$ cat config.mk
export PLATFORM = asap7
export DESIGN_NAME = note_sequencer_flat
export DESIGN_NICKNAME = d
export VERILOG_FILES = /design/src/rtl/note_sequencer_if.sv /design/src/rtl/note_sequencer.sv /design/src/flat_wrapper.sv
export SDC_FILE = /design/constraint.sdc
export NUM_CORES = 1
export LEC_CHECK = 0
export BUFFER_PORTS_ARGS = -buffer_cell BUFx4_ASAP7_75t_R
export CAP_MARGIN = 0
export CORE_UTILIZATION = 55
export CORNER = BC
export CTS_CLUSTER_DIAMETER = 25
export DETAILED_ROUTE_END_ITERATION = 8
export GPL_TIMING_DRIVEN = 0
export PLACE_DENSITY = 0.78
export SETUP_SLACK_MARGIN = 10.0
export SLEW_MARGIN = 20
export SYNTH_ARGS = -nofsm -noshare
export SYNTH_HDL_FRONTEND = slang
export SYNTH_SLANG_ARGS = --single-unit
$ cat constraint.sdc
# times in ps, capacitances in fF
create_clock -name clk -period 360 [get_ports clk]
set_input_delay 18 -clock clk [delete_from_list [all_inputs] [get_ports clk]]
set_output_delay 18 -clock clk [all_outputs]
set_load 1 [all_outputs]
$ cat src/rtl/note_sequencer_if.sv
// Control/status bundle between the note sequencer and its host.
// Handshake: there is no ready/valid pair. wr_en is a single-cycle write
// strobe that is always accepted on the edge where it is sampled high.
// step_pulse is a 1-cycle strobe marking every step load.
// All other controls are levels that are sampled on every edge.
interface note_sequencer_if;
  logic        run;
  logic [7:0]  tempo;
  logic [7:0]  gate_len;
  logic [3:0]  last_step;
  logic        wr_en;
  logic [3:0]  wr_addr;
  logic [4:0]  wr_data;
  logic [10:0] scale_factor;
  logic        gate;
  logic [3:0]  step_idx;
  logic        step_pulse;
  logic        dbg_state;   // 1 while the sequencer FSM is in PLAY

  modport master (
    output run, tempo, gate_len, last_step, wr_en, wr_addr, wr_data,
    input  scale_factor, gate, step_idx, step_pulse, dbg_state
  );

  modport slave (
    input  run, tempo, gate_len, last_step, wr_en, wr_addr, wr_data,
    output scale_factor, gate, step_idx, step_pulse, dbg_state
  );
endinterface

$ cat src/rtl/note_sequencer.sv
// 16-step note sequencer. It feeds an 11-bit divider reload value and a
// gate line. Steps advance every (tempo+1) prescaled ticks. Each pattern entry
// is a chromatic note index or a rest.
module note_sequencer #(
  parameter int PRESCALE = 1000
) (
  input logic              clk,
  input logic              rst,
  note_sequencer_if.slave  bus
);

  localparam int PW = (PRESCALE > 2) ? $clog2(PRESCALE) : 1;

  typedef enum logic [0:0] {IDLE = 1'b0, PLAY = 1'b1} state_t;

  state_t      state_q, state_d;
  logic [PW-1:0] presc_q, presc_d;
  logic [7:0]  tick_cnt_q, tick_cnt_d;
  logic [3:0]  step_idx_q, step_idx_d;
  logic [10:0] sf_q, sf_d;
  logic        gate_q, gate_d;
  logic        pulse_q, pulse_d;
  logic [4:0]  pattern_q [16];
  logic [4:0]  pattern_d [16];

  logic        tick;
  logic        do_load;
  logic [3:0]  load_idx;
  logic [4:0]  entry;

  // Chromatic divider reload values, C4 up to D#5.
  function automatic logic [10:0] note_lut(input logic [3:0] n);
    case (n)
      4'd0:  note_lut = 11'd1910;
      4'd1:  note_lut = 11'd1803;
      4'd2:  note_lut = 11'd1702;
      4'd3:  note_lut = 11'd1606;
      4'd4:  note_lut = 11'd1516;
      4'd5:  note_lut = 11'd1431;
      4'd6:  note_lut = 11'd1350;
      4'd7:  note_lut = 11'd1275;
      4'd8:  note_lut = 11'd1203;
      4'd9:  note_lut = 11'd1135;
      4'd10: note_lut = 11'd1072;
      4'd11: note_lut = 11'd1011;
      4'd12: note_lut = 11'd955;
      4'd13: note_lut = 11'd901;
      4'd14: note_lut = 11'd850;
      default: note_lut = 11'd803;
    endcase
  endfunction

  assign tick = (presc_q == PW'(PRESCALE - 1));

  // State and datapath registers; reset restores IDLE and an all-rest pattern.
  always_ff @(posedge clk) begin
    if (rst) begin
      state_q    <= IDLE;
      presc_q    <= '0;
      tick_cnt_q <= '0;
      step_idx_q <= '0;
      sf_q       <= '0;
      gate_q     <= 1'b0;
      pulse_q    <= 1'b0;
      for (int i = 0; i < 16; i++) pattern_q[i] <= 5'h10;
    end else begin
      state_q    <= state_d;
      presc_q    <= presc_d;
      tick_cnt_q <= tick_cnt_d;
      step_idx_q <= step_idx_d;
      sf_q       <= sf_d;
      gate_q     <= gate_d;
      pulse_q    <= pulse_d;
      pattern_q  <= pattern_d;
    end
  end

  // Pattern writes land at the edge, so a same-cycle step load sees the old entry.
  always_comb begin
    pattern_d = pattern_q;
    if (bus.wr_en) pattern_d[bus.wr_addr] = bus.wr_data;
  end

  // Next state: run is a plain level that selects PLAY or IDLE.
  always_comb begin
    state_d = state_q;
    case (state_q)
      IDLE:    if (bus.run)  state_d = PLAY;
      PLAY:    if (!bus.run) state_d = IDLE;
      default: state_d = IDLE;
    endcase
  end

  // Outputs and counters: start/stop handling, tick counting, gate-off, step loads.
  always_comb begin
    presc_d    = presc_q;
    tick_cnt_d = tick_cnt_q;
    step_idx_d = step_idx_q;
    sf_d       = sf_q;
    gate_d     = gate_q;
    pulse_d    = 1'b0;
    do_load    = 1'b0;
    load_idx   = step_idx_q;
    case (state_q)
      IDLE: begin
        if (bus.run) begin
          do_load    = 1'b1;
          load_idx   = 4'd0;
          presc_d    = '0;
          tick_cnt_d = '0;
        end
      end
      PLAY: begin
        if (!bus.run) begin
          // scale_factor deliberately holds its last value when stopping
          gate_d     = 1'b0;
          step_idx_d = 4'd0;
          presc_d    = '0;
          tick_cnt_d = '0;
        end else begin
          presc_d = tick ? '0 : presc_q + 1'b1;
          if (tick) begin
            if (tick_cnt_q == bus.tempo) begin
              do_load    = 1'b1;
              // >= also catches last_step being lowered below the current step
              load_idx   = (step_idx_q >= bus.last_step) ? 4'd0 : step_idx_q + 4'd1;
              tick_cnt_d = '0;
            end else begin
              tick_cnt_d = tick_cnt_q + 8'd1;
              if (({1'b0, tick_cnt_q} + 9'd1) == {1'b0, bus.gate_len}) gate_d = 1'b0;
            end
          end
        end
      end
      default: ;
    endcase
    entry = pattern_q[load_idx];
    if (do_load) begin
      step_idx_d = load_idx;
      sf_d       = note_lut(entry[3:0]);
      gate_d     = ~entry[4] & (bus.gate_len != 8'd0);
      pulse_d    = 1'b1;
    end
  end

  assign bus.scale_factor = sf_q;
  assign bus.gate         = gate_q;
  assign bus.step_idx     = step_idx_q;
  assign bus.step_pulse   = pulse_q;
  assign bus.dbg_state    = (state_q == PLAY);

endmodule
$ cat src/flat_wrapper.sv
// flat-port wrapper written by rule: the top's interface ports become plain ports
module note_sequencer_flat 
#(
  parameter int PRESCALE = 1000
)
  (clk, rst, bus_run, bus_tempo, bus_gate_len, bus_last_step, bus_wr_en, bus_wr_addr, bus_wr_data, bus_scale_factor, bus_gate, bus_step_idx, bus_step_pulse, bus_dbg_state);
  note_sequencer_if bus_i ();
  input logic clk;
  input logic rst;
  input wire logic [$bits(bus_i.run)-1:0] bus_run;
  input wire logic [$bits(bus_i.tempo)-1:0] bus_tempo;
  input wire logic [$bits(bus_i.gate_len)-1:0] bus_gate_len;
  input wire logic [$bits(bus_i.last_step)-1:0] bus_last_step;
  input wire logic [$bits(bus_i.wr_en)-1:0] bus_wr_en;
  input wire logic [$bits(bus_i.wr_addr)-1:0] bus_wr_addr;
  input wire logic [$bits(bus_i.wr_data)-1:0] bus_wr_data;
  output wire logic [$bits(bus_i.scale_factor)-1:0] bus_scale_factor;
  output wire logic [$bits(bus_i.gate)-1:0] bus_gate;
  output wire logic [$bits(bus_i.step_idx)-1:0] bus_step_idx;
  output wire logic [$bits(bus_i.step_pulse)-1:0] bus_step_pulse;
  output wire logic [$bits(bus_i.dbg_state)-1:0] bus_dbg_state;
  assign bus_i.run = bus_run;
  assign bus_i.tempo = bus_tempo;
  assign bus_i.gate_len = bus_gate_len;
  assign bus_i.last_step = bus_last_step;
  assign bus_i.wr_en = bus_wr_en;
  assign bus_i.wr_addr = bus_wr_addr;
  assign bus_i.wr_data = bus_wr_data;
  assign bus_scale_factor = bus_i.scale_factor;
  assign bus_gate = bus_i.gate;
  assign bus_step_idx = bus_i.step_idx;
  assign bus_step_pulse = bus_i.step_pulse;
  assign bus_dbg_state = bus_i.dbg_state;
  note_sequencer #(.PRESCALE(PRESCALE)) u_core (.clk(clk), .rst(rst), .bus(bus_i));
endmodule
# Word-level counts from Yosys, hierarchy flattened
# Memories as Yosys holds them, arrays and structs flattened. A register that Yosys moved wholly into a read port is not among the register bits.
# Cells that the tools add are included.
# word_totals
register_bits,105
romBits,176
inputBits,33
output_inout_bits,18
mem_count,1
# mem_list
memory,depth,width,rd,rd_clocked_by_memory_dff,write_ports,line,source
(no name shown),16,11,1,1,0,note_sequencer.sv:33,case (n)
# op_classes
n_addsub,4
magnitude_cmp,4
n_eq_ne,9
mux,36
bitwise_logic,5
reduce_logical,6
# ops
cell,n
80-bit bitwise mux,1
4-bit two-way mux,8
8-bit two-way mux,4
10-bit two-way mux,3
5-bit binary-select mux with 4-bit select,1
5-bit demux with 4-bit select,1
10-bit case mux with 2 select lines,1
8-bit case mux with 2 select lines,1
5-bit two-way mux,3
1-bit two-way mux,11
"10-bit by 1-bit adder with 10-bit output, second input constant",1
"10-bit equality test, second input constant",1
"5-bit greater-or-equal comparator, second input constant",2
4-bit NOT with 5-bit output,2
"8-bit by 1-bit adder with 9-bit output, second input constant",1
9-bit by 8-bit equality test with 1-bit output,1
"8-bit by 1-bit adder with 8-bit output, second input constant",1
8-bit equality test,1
4-bit case mux with 2 select lines,1
8-bit nonzero test,1
"3-bit by 1-bit inequality test with 1-bit output, second input constant",2
"5-bit by 1-bit less-than comparator with 1-bit output, second input constant",1
"4-bit by 1-bit adder with 4-bit output, second input constant",1
4-bit greater-or-equal comparator,1
other kinds (11),13

# Logic depth before layout (Yosys ltp)
# Gate-level depths: netlist of run 1.
# logic_depth
depth_word,13
mapped_depth,16
depth_no_buf,11

# Worst setup path after synthesis of run 1
# OpenSTA, ideal clock, no wires.
# synth_path
path_kind,register -> register
start,register u_core.tick_cnt_q[2]
end,register u_core.sf_q[7] (netlist: u_core.bus.scale_factor[7])
setup_time_ps,10.1
arrival_ps,360.8
t_required_ps,349.9
path_slack_ps,-10.9
path_stages_with_launch,14
path_cell_list,DFFHQNx1 > XNOR2x2 > OR4x1 > OR5x1 > OR4x1 > BUFx6f > AND2x4 > BUFx6f > AO221x1 > AO33x2 > NOR2x2 > XNOR2x2 > AO221x1 > OA211x2
# synth_between
elab_chain_cells,9
# synth_rtl
element,line,source
"start, declared",note_sequencer.sv:18,"logic [7:0] tick_cnt_q, tick_cnt_d;"
"start signal, assigned",note_sequencer.sv:69,tick_cnt_q <= tick_cnt_d;
8-bit equality test (*),note_sequencer.sv:123,if (tick_cnt_q == bus.tempo) begin
4-bit two-way mux,note_sequencer.sv:123,
4-bit two-way mux,note_sequencer.sv:122,if (tick) begin
4-bit two-way mux,note_sequencer.sv:114,if (!bus.run) begin
4-bit case mux with 2 select lines,note_sequencer.sv:104,case (state_q)
4-bit NOT with 5-bit output (not written as such),note_sequencer.sv:137,entry = pattern_q[load_idx];
5-bit binary-select mux with 4-bit select,note_sequencer.sv:137,
5-bit two-way mux (not written as such) (2 in a row),note_sequencer.sv:137,
"end, declared",note_sequencer.sv:20,"logic [10:0] sf_q, sf_d;"
# Every way passes the cells marked *; elsewhere a longest branch is shown, timed or not. The select of a mux whose other input is x is not followed.
# A chain may end at the register's enable or synchronous reset.

# Final worst setup path of run 1
# layout_path
start,register u_core.tick_cnt_q[7]
end,register u_core.sf_q[0] (netlist: u_core.bus.scale_factor[0])
# Same word-level chain as after synthesis.

==> results of run 1 <==
==> sequential cells by signal, summed over array words and instances, names as in the netlist <==
| signal | flops |
|---|---|
| u_core.bus.dbg_state | 1 |
| u_core.bus.gate | 1 |
| u_core.bus.scale_factor | 11 |
| u_core.bus.step_idx | 4 |
| u_core.bus.step_pulse | 1 |
| u_core.pattern_q | 80 |
| u_core.presc_q | 10 |
| u_core.tick_cnt_q | 8 |
==> worst min-delay path, stage by stage <==
cell and delay (ps):
BUFx4 16, BUFx2 23, AO21x1 17
==> Yosys cell counts, drive strengths merged (11+ instances only) <==
library cell / n
OA211: 80
OAI21: 13
AO221: 32
OA21: 14
OR3: 36
INV: 44
NAND2: 110
AND2: 27
BUF: 55
OR4: 12
XNOR2: 17
OR2: 29
DFFHQN: 116
NOR2: 17
XOR2: 11
AO21: 42
AND3: 53
==> layer usage <==
| metal | share of wire | routed length, um | global-route usage | up-vias |
|---|---|---|---|---|
| M1 | - | - | - | 2932 |
| M2 | 0.37 | 849 | 0.277 | 4220 |
| M3 | 0.50 | 1140 | 0.243 | 554 |
| M4 | 0.11 | 242 | 0.0285 | 45 |
| M5 | 0.016 | 36 | 0.0232 | 0 |
| M6 | 0 | 0 | 0 | 0 |
| M7 | 0 | 0 | 0 | - |
==> power groups by stage <==
stage               Combinational [uW]  Sequential, uW  Clock, uW
floorplan                         84.9             523          0
global placement                   119             523          0
detailed placement                 121             524          0
CTS                                125             509        626
global route                       131             509        644
finish                             127             509        624
==> layout by cell type (no fill, tap or decap), drive strengths merged, types with 12 or more instances in the layout <==
| cell type | instances |
|---|---|
| INV | 52 |
| DFFHQN | 116 |
| OR2 | 29 |
| AO21 | 42 |
| AND3 | 53 |
| NOR2 | 17 |
| XNOR2 | 17 |
| OAI21 | 13 |
| AO221 | 32 |
| OR4 | 12 |
| NAND2 | 110 |
| OA21 | 14 |
| AND2 | 27 |
| OA211 | 80 |
| OR3 | 36 |
| BUF | 168 |
==> cell families after synthesis <==
group | count (synthesis) | share of synthesized area
fa+ha+maj | 1 | 0.00134
compound gates | 212 | 0.256
flops | 116 | 0.345
buf+inv | 99 | 0.0722
xor+xnor | 28 | 0.0469
simple gates | 299 | 0.279
==> final cells by class <==
cell class	count	share of cell area
buffer	55	0.0460
clock buffer	23	0.0425
clock inverter	8	0.00620
inverter	44	0.0168
multi-input combinational	540	0.496
sequential	116	0.294
tap	98	0.0248
timing repair buffer	90	0.0739
==> worst max-delay path by stage <==
stage | startpoint | to | slack (ps) | depth (start not counted)
6_report | u_core.tick_cnt_q[7]$_SDFFE_PP0P_ | u_core.bus.scale_factor[0]$_SDFFE_PP0P_ | -16 | 16
5_1_grt | u_core.tick_cnt_q[7]$_SDFFE_PP0P_ | u_core.bus.scale_factor[0]$_SDFFE_PP0P_ | -23 | 16
4_1_cts | u_core.tick_cnt_q[2]$_SDFFE_PP0P_ | u_core.bus.scale_factor[7]$_SDFFE_PP0P_ | -14 | 13
3_5_place_dp | u_core.tick_cnt_q[2]$_SDFFE_PP0P_ | u_core.bus.scale_factor[7]$_SDFFE_PP0P_ | -33 | 13
3_3_place_gp | u_core.tick_cnt_q[2]$_SDFFE_PP0P_ | u_core.bus.scale_factor[7]$_SDFFE_PP0P_ | -33 | 13
2_1_floorplan | u_core.tick_cnt_q[2]$_SDFFE_PP0P_ | u_core.bus.scale_factor[7]$_SDFFE_PP0P_ | -8 | 13
==> per-stage QoR <==
step,util,TNS (ps),cells,cell area (um2),setup WS (ps)
6_report,0.656,-132,974,115,-16.0
5_1_grt,0.656,-208,974,115,-23.3
4_1_cts,0.651,-96.5,966,114,-13.6
3_5_place_dp,0.603,-270,903,106,-33.2
3_3_place_gp,0.603,-263,903,106,-32.9
2_1_floorplan,-,-32.5,755,98.0,-7.75
==> timing repair <==
item / 4_1_cts / 5_1_grt
setup endpoints to repair: 12 / 12
setup buffers: 19 / 7
hold endpoints to repair: 31 / 0
hold buffers: 11 / 0
gates resized for setup: 6 / 6
cloned: 2 / 1
pin swaps: 12 / 12
==> results.yml, run 1 <==
hold_path:
  worstHoldPathCells: 3
  hold_path_startpoint: "rst"
  hold_class: "in2reg"
  whs_endpoint: "u_core.pattern_q[19]$_SDFFE_PP1P_"
timing:
  rsz0062_at_grt: "true"
  report.final.slew_viol_count: 0
  setup_violations: 12
  fin_ws_ps: -16.0
  worst_slew_pin_slew_ps: 83.4
  fmax_mhz: 2660
  fin_skew_ps: 5.48
  worst_hold_slack_ps: 3.74
  period_minus_slack_ps: 376
  hold_viol: 0
  final.period_utilization: 1.04
  relSlewSlack: 0.739
pwr:
  intPower_uw: 965
  seq_power_share: 0.404
  power.density_nw_per_um2: 10900
  combPwrFrac: 0.101
  p_switching_uw: 294
  ir_worst_vdd_mv: 3.76
  switching_share: 0.234
  fin_total_pwr_uw: 1260
  p_clk_frac: 0.496
  leakagePower_uw: 0.0850
worst_setup_path:
  worstPathRequired_ps: 419
  r2r_end: "u_core.bus.scale_factor[0]$_SDFFE_PP0P_"
  cp-start-kind: "flop"
  rr_startpoint: "u_core.tick_cnt_q[7]$_SDFFE_PP0P_"
  slowest_delay_ps: 38
  cpMaxStageDelayCell: "DFFHQNx1"
  r2r_setup_slack_ps: -16
  arrival_ps: 435
  crit_buf_inv: 5
  cp_max_fo: 7
  cpMostUsedCell: "BUFx6f"
  reg2reg_depth: 16
  crit_path_end_kind: "flop"
  path_cells: "BUFx6f > XOR2x2 > AND4x1 > AND5x1 > BUFx6f > AND4x1 > OR4x2 > BUFx6f > BUFx12f > AO221x1 > OA21x2 > AOI221x1 > BUFx6f > OA21x2 > OA211x2 > AO21x2"
  cp_top_family: "compound AO/OA/AOI/OAI gates"
  crit_type: "reg2reg"
floorplanning:
  initial_core_util: 0.557
  io_pins: 51
  die_y_um: 15.3
  die_w_um: 15.3
  num_rows: 49
  dieArea_um2: 235
  core-area_um2: 176
final_layout:
  seq_area_um2: 33.8
  fill_cells: 880
  synthToLayoutAreaGrowth_pct: 17.7
  multi_input_area_um2: 57.2
  antenna_cells: 0
  drive_gt1_frac: 0.425
  nNetsFinal: 897
global_routing:
  grt_overflow: 0
  grt_pass1_vias: 6888
  grt_pass1_wl_mm: 3.49
  grt_max_degree: 17
  grt_usage: 0.118
route:
  wl_mm: 2.27
  dr.pass1.iters: 4
  avgViaCountPerCell: 7.96
  dr.first_iter.drc_count: 238
  drtAntennaViolNets: 0
  drcViolationCount: 0
  wl_per_cell_um: 2.33
  vias: 7751
place:
  dp_hpwl_mm: 1.61
  port_buffers: 50
  gp_congestion: 0.597
yosys:
  syn_area_per_cell_um2: 0.130
  syn_nets: 788
  yosys_register_bits: 116
  synth_top_area_frac: 0.345
  synth_top_area_cell: "DFFHQNx1"
  yosys_warnings: 1
  ys_types: 46
  ys_seq_area_frac: 0.345
  netlist_area_um2: 97.9
  synth_ff_type: "DFFHQNx1"
  ys_top_cells_by_area: "DFFHQNx1, NAND2x1, OA211x2"
  synth-async-reset-ratio: 0
  postSynthCellCount: 755
clock_network:
  clock_latency_ps: 64
  clock_sinks: 116
  cts_max_level: 4
  clockBufferDepth: 2
  clkTransAtPathRegs_ps: 12
  cts_tree: "built"
  cts_buffers: 17
  cts_root_buf: "BUFx4"
outcome:
  violations: "setup timing"
  outcome: "finished, violations left"
run:
  max_cap_violations: 0
(Power assumes the default switching activity.)
==> inputs of run 2 (changes only) <==
SKIP_CTS_REPAIR_TIMING = 1   (was unset)
==> run 2 against run 1 <==
Effect of this change: the flow still finishes with violations (setup timing); global-route usage is 0.31 points lower; first-iteration DRC count up 10%; flip-flop and latch count unchanged; register-to-register slack worse by 4 ps; worst hold slack lost 0.27 ps; routed wire length shrank 1.4%; critical path depth shrank 4; clock-buffer cell count did not move; combinational power is essentially flat; via count is 1.6% lower; sequential power about the same; critical endpoint is now u_core.bus.scale_factor[7]$_SDFFE_PP0P_; largest cell class unchanged.
==> results.yml, run 2 (same netlist as run 1, synthesis figures left out) <==
final_layout:
  top_register: "u_core.pattern_q"
  antenna_cells: 0
  largest_reg_flops: 80
  seq_area_um2: 33.8
  multi_input_area_um2: 57.1
  nNetsFinal: 892
  final_cell_mix: "DFFHQNx1, NAND2x1, OA211x2"
  final_common_cell: "DFFHQNx1"
  layout.cells.non_filler: 969
  finalInstanceArea_um2: 115
  drive_gt1_frac: 0.421
  synthToLayoutAreaGrowth_pct: 17.1
  fill_cells: 888
  post-route-util: 0.653
clock_network:
  cts_buffers: 17
  cts_max_level: 4
  clkTransAtPathRegs_ps: 11
  cts_root_buf: "BUFx4"
  clock_latency_ps: 64
  cts_tree: "built"
  clockBufferDepth: 2
  clock_sinks: 116
timing:
  period_minus_slack_ps: 380
  fin_skew_ps: 5.92
  worst_slew_pin_slew_ps: 83.2
  rsz0062_at_grt: "true"
  relSlewSlack: 0.740
  final.period_utilization: 1.06
  fmax_mhz: 2630
  setup_violations: 11
  hold_viol: 0
  fin_ws_ps: -20.1
  worst_hold_slack_ps: 3.47
  report.final.slew_viol_count: 0
global_routing:
  grt_max_degree: 17
  grtUsagem3: 0.234
  grt_overflow: 0
  grt_usage: 0.115
  use_m2: 0.271
  grtUsagem4: 0.0293
  grt_pass1_vias: 6747
  top_usage_layer: "M2"
  grt_pass1_wl_mm: 3.40
hold_path:
  worstHoldPathCells: 4
  hold_class: "in2reg"
  hold_path_startpoint: "rst"
  whs_endpoint: "u_core.tick_cnt_q[5]$_SDFFE_PP0P_"
worst_setup_path:
  worstPathRequired_ps: 420
  path_cells: "XNOR2x2 > OR4x1 > OR5x1 > AND2x2 > OR4x2 > BUFx3 > AO221x1 > AO33x2 > NOR2x2 > XNOR2x2 > AO221x1 > OA211x2"
  crit_type: "reg2reg"
  r2r_setup_slack_ps: -20
  cp-start-kind: "flop"
  cpMaxStageDelayCell: "DFFHQNx2"
  cp_max_fo: 10
  arrival_ps: 440
  crit_path_end_kind: "flop"
  reg2reg_depth: 12
  rr_startpoint: "u_core.tick_cnt_q[2]$_SDFFE_PP0P_"
  r2r_end: "u_core.bus.scale_factor[7]$_SDFFE_PP0P_"
  slowest_delay_ps: 47
floorplanning:
  initial_core_util: 0.557
  dieArea_um2: 235
  die_y_um: 15.3
  die_w_um: 15.3
  io_pins: 51
  core-area_um2: 176
  num_rows: 49
route:
  wl_mm: 2.24
  dr.first_iter.drc_count: 262
  drtAntennaViolNets: 0
  avgViaCountPerCell: 7.87
  dr.pass1.iters: 4
  vias: 7630
  drcViolationCount: 0
  wl_per_cell_um: 2.31
pwr:
  leakagePower_uw: 0.0842
  power.density_nw_per_um2: 11000
  ir_worst_vdd_mv: 3.72
  fin_total_pwr_uw: 1260
place:
  port_buffers: 50
  dp_hpwl_mm: 1.61
  dp_cells: 903
  gp_congestion: 0.597
  placed_area_um2: 106
outcome:
  violations: "setup timing"
  outcome: "finished, violations left"
run:
  max_cap_violations: 0
## run 2: power by group
part	leakage (uW)	internal, uW	total, uW	switching [uW]
logic	0.0605	65.5	126	60.4
registers	0.0185	502	509	6.63
clock network	0.00525	397	626	228
## run 2: worst max-delay path by stage
| stage | start | end | slack [ps] | depth (start not counted) |
|---|---|---|---|---|
| after floorplan | u_core.tick_cnt_q[2]$_SDFFE_PP0P_ | u_core.bus.scale_factor[7]$_SDFFE_PP0P_ | -8 | 13 |
| after CTS | u_core.tick_cnt_q[2]$_SDFFE_PP0P_ | u_core.bus.scale_factor[7]$_SDFFE_PP0P_ | -28 | 13 |
| after detailed placement | u_core.tick_cnt_q[2]$_SDFFE_PP0P_ | u_core.bus.scale_factor[7]$_SDFFE_PP0P_ | -33 | 13 |
| after global routing | u_core.tick_cnt_q[4]$_SDFFE_PP0P_ | u_core.bus.scale_factor[0]$_SDFFE_PP0P_ | -26 | 16 |
| final | u_core.tick_cnt_q[2]$_SDFFE_PP0P_ | u_core.bus.scale_factor[7]$_SDFFE_PP0P_ | -20 | 12 |
| after global placement | u_core.tick_cnt_q[2]$_SDFFE_PP0P_ | u_core.bus.scale_factor[7]$_SDFFE_PP0P_ | -33 | 13 |
## run 2: worst max-delay path: cells and delay by family (launching register included)
| family | cells | cell delay [ps] |
|---|---|---|
| compound gates | 4 | 101 |
| xor+xnor | 2 | 58 |
| buf+inv | 1 | 22 |
| flops | 1 | 47 |
| simple gates | 5 | 147 |
## run 2: stage by stage
| step | setup TNS [ps] | worst slack, ps |
|---|---|---|
| floorplan | -32.5 | -7.75 |
| global placement | -263 | -32.9 |
| detailed placement | -270 | -33.2 |
| CTS | -224 | -27.6 |
| global route | -235 | -25.6 |
| finish | -166 | -20.1 |
## run 2: final cells by class
cell class              count  area share
plain buffers              55      0.0457
multi-input cells         540       0.498
well taps                  98      0.0249
inverters                  44      0.0169
clock inverters             8     0.00623
clock buffers              23      0.0427
flip-flops and latches    116       0.295
repair buffers             85      0.0708
## run 2: per-layer routing
metal	vias up	wire length, um
M1	2923	-
M2	4037	790
M3	627	1130
M4	41	292
M5	2	27
M6	0	0
M7	-	0
==> inputs of run 3 (changes only) <==
MAX_ROUTING_LAYER = M5   (was unset)
==> run 3 against run 2 <==
Effect of this change: the run still ends with setup timing unresolved; power barely moved; final cell count rose by 0.21%; sequential share of layout area barely moved; via count rose by 0.77%; combinational power barely moved; largest power group unchanged.
==> results.yml, run 3 (same netlist as run 1, synthesis figures left out) <==
place:
  pre_cts_ws_ps: -33.3
  placed_area_um2: 106
  gp_congestion: 0.648
  dp_cells: 903
  dp_hpwl_mm: 1.61
  port_buffers: 50
global_routing:
  grt_overflow: 0
  grt_usage: 0.149
  grt_max_degree: 17
  grt_pass1_wl_mm: 3.41
  grt_pass1_vias: 6728
run:
  max_cap_violations: 0
floorplanning:
  num_rows: 49
  core-area_um2: 176
  die_w_um: 15.3
  die_y_um: 15.3
  io_pins: 51
  initial_core_util: 0.557
  dieArea_um2: 235
pwr:
  ir_worst_vdd_mv: 3.71
  fin_total_pwr_uw: 1260
  power.density_nw_per_um2: 11000
  leakagePower_uw: 0.0844
worst_setup_path:
  slowest_delay_ps: 47
  cp_top_family: "simple AND/OR/NAND/NOR gates"
  worstPathRequired_ps: 419
  crit_type: "reg2reg"
  arrival_ps: 441
  cp-start-kind: "flop"
  path_cells: "XNOR2x2 > OR4x1 > OR5x1 > AND2x2 > OR4x2 > BUFx3 > AO221x1 > AO33x2 > NOR2x2 > XNOR2x2 > AO221x1 > OA211x2"
  crit_buf_inv: 1
  cpMaxStageDelayCell: "DFFHQNx2"
  crit_path_end_kind: "flop"
  cp_max_fo: 10
clock_network:
  cts_buffers: 17
  clkTransAtPathRegs_ps: 11
  clock_sinks: 116
  cts_tree: "built"
  cts_root_buf: "BUFx4"
  clock_latency_ps: 64
  clockBufferDepth: 2
  cts_max_level: 4
timing:
  setup_violations: 11
  final.period_utilization: 1.06
  relSlewSlack: 0.739
  fin_ws_ps: -22.2
  worst_slew_pin_slew_ps: 83.6
  fmax_mhz: 2620
  fin_skew_ps: 5.51
  hold_viol: 0
  setup-tns-final_ps: -173
  rsz0062_at_grt: "true"
  period_minus_slack_ps: 382
  report.final.slew_viol_count: 0
final_layout:
  largest_reg_flops: 80
  drive_gt1_frac: 0.423
  antenna_cells: 0
  final_cell_mix: "DFFHQNx1, NAND2x1, OA211x2"
  top_register: "u_core.pattern_q"
  final_common_cell: "DFFHQNx1"
  nNetsFinal: 894
  finalInstanceArea_um2: 115
  synthToLayoutAreaGrowth_pct: 17.3
  layout.cells.non_filler: 971
route:
  dr.first_iter.drc_count: 248
  vias: 7689
  avgViaCountPerCell: 7.92
  wl_per_cell_um: 2.32
  dr.pass1.iters: 4
  wl_mm: 2.26
  drcViolationCount: 0
  drtAntennaViolNets: 0
outcome:
  outcome: "finished, violations left"
  violations: "setup timing"
hold_path:
  hold_class: "in2reg"
## run 3: worst paths after layout
kind              cells after the start                                    start                                      end  slack [ps]
setup / recovery                     12        u_core.tick_cnt_q[2]$_SDFFE_PP0P_  u_core.bus.scale_factor[7]$_SDFFE_PP0P_         -22
hold / removal                        4                                      rst        u_core.tick_cnt_q[7]$_SDFFE_PP0P_           4
setup reg to reg                     12        u_core.tick_cnt_q[2]$_SDFFE_PP0P_  u_core.bus.scale_factor[7]$_SDFFE_PP0P_         -22
hold reg to reg                       1  u_core.bus.scale_factor[3]$_SDFFE_PP0P_  u_core.bus.scale_factor[3]$_SDFFE_PP0P_          37
## run 3: power by group
group / total (uW) / switching, uW / internal, uW
Sequential: 509 / 6.64 / 502
Clock: 625 / 228 / 397
Combinational: 127 / 60.8 / 65.8
## run 3: metal layers
metal | vias to the layer above | share of wire | global-route usage | routed length, um
M1 | 2926 | - | - | -
M2 | 4150 | 0.37 | 0.275 | 837
M3 | 565 | 0.51 | 0.234 | 1140
M4 | 48 | 0.11 | 0.0261 | 247
M5 | 0 | 0.013 | 0.0221 | 30
M6 | 0 | 0 | - | 0
M7 | - | 0 | - | 0
## run 3: per-stage QoR
step / hold slack (ps) / utilization
finish: 3.63 / 0.654
global route: 1.39 / 0.654
CTS: -20.8 / 0.635
detailed placement: 36.1 / 0.603
global placement: 35.8 / 0.603
floorplan: 21.0 / -
## run 3: worst reg2reg max path, stage by stage, from the launching register on
cell	delay [ps]
DFFHQNx2	47
XNOR2x2	28
OR4x1	31
OR5x1	40
AND2x2	23
OR4x2	35
BUFx3	22
AO221x1	24
AO33x2	36
NOR2x2	17
XNOR2x2	30
AO221x1	23
OA211x2	23
## run 3: area by class of cell
class / count / area (um2)
clock buffers: 23 / 4.90
well taps: 98 / 2.86
multi-input cells: 540 / 57.1
fillers: 887 / 60.8
plain buffers: 55 / 5.25
repair buffers: 87 / 8.30
clock inverters: 8 / 0.714
flip-flops and latches: 116 / 33.8
inverters: 44 / 1.94
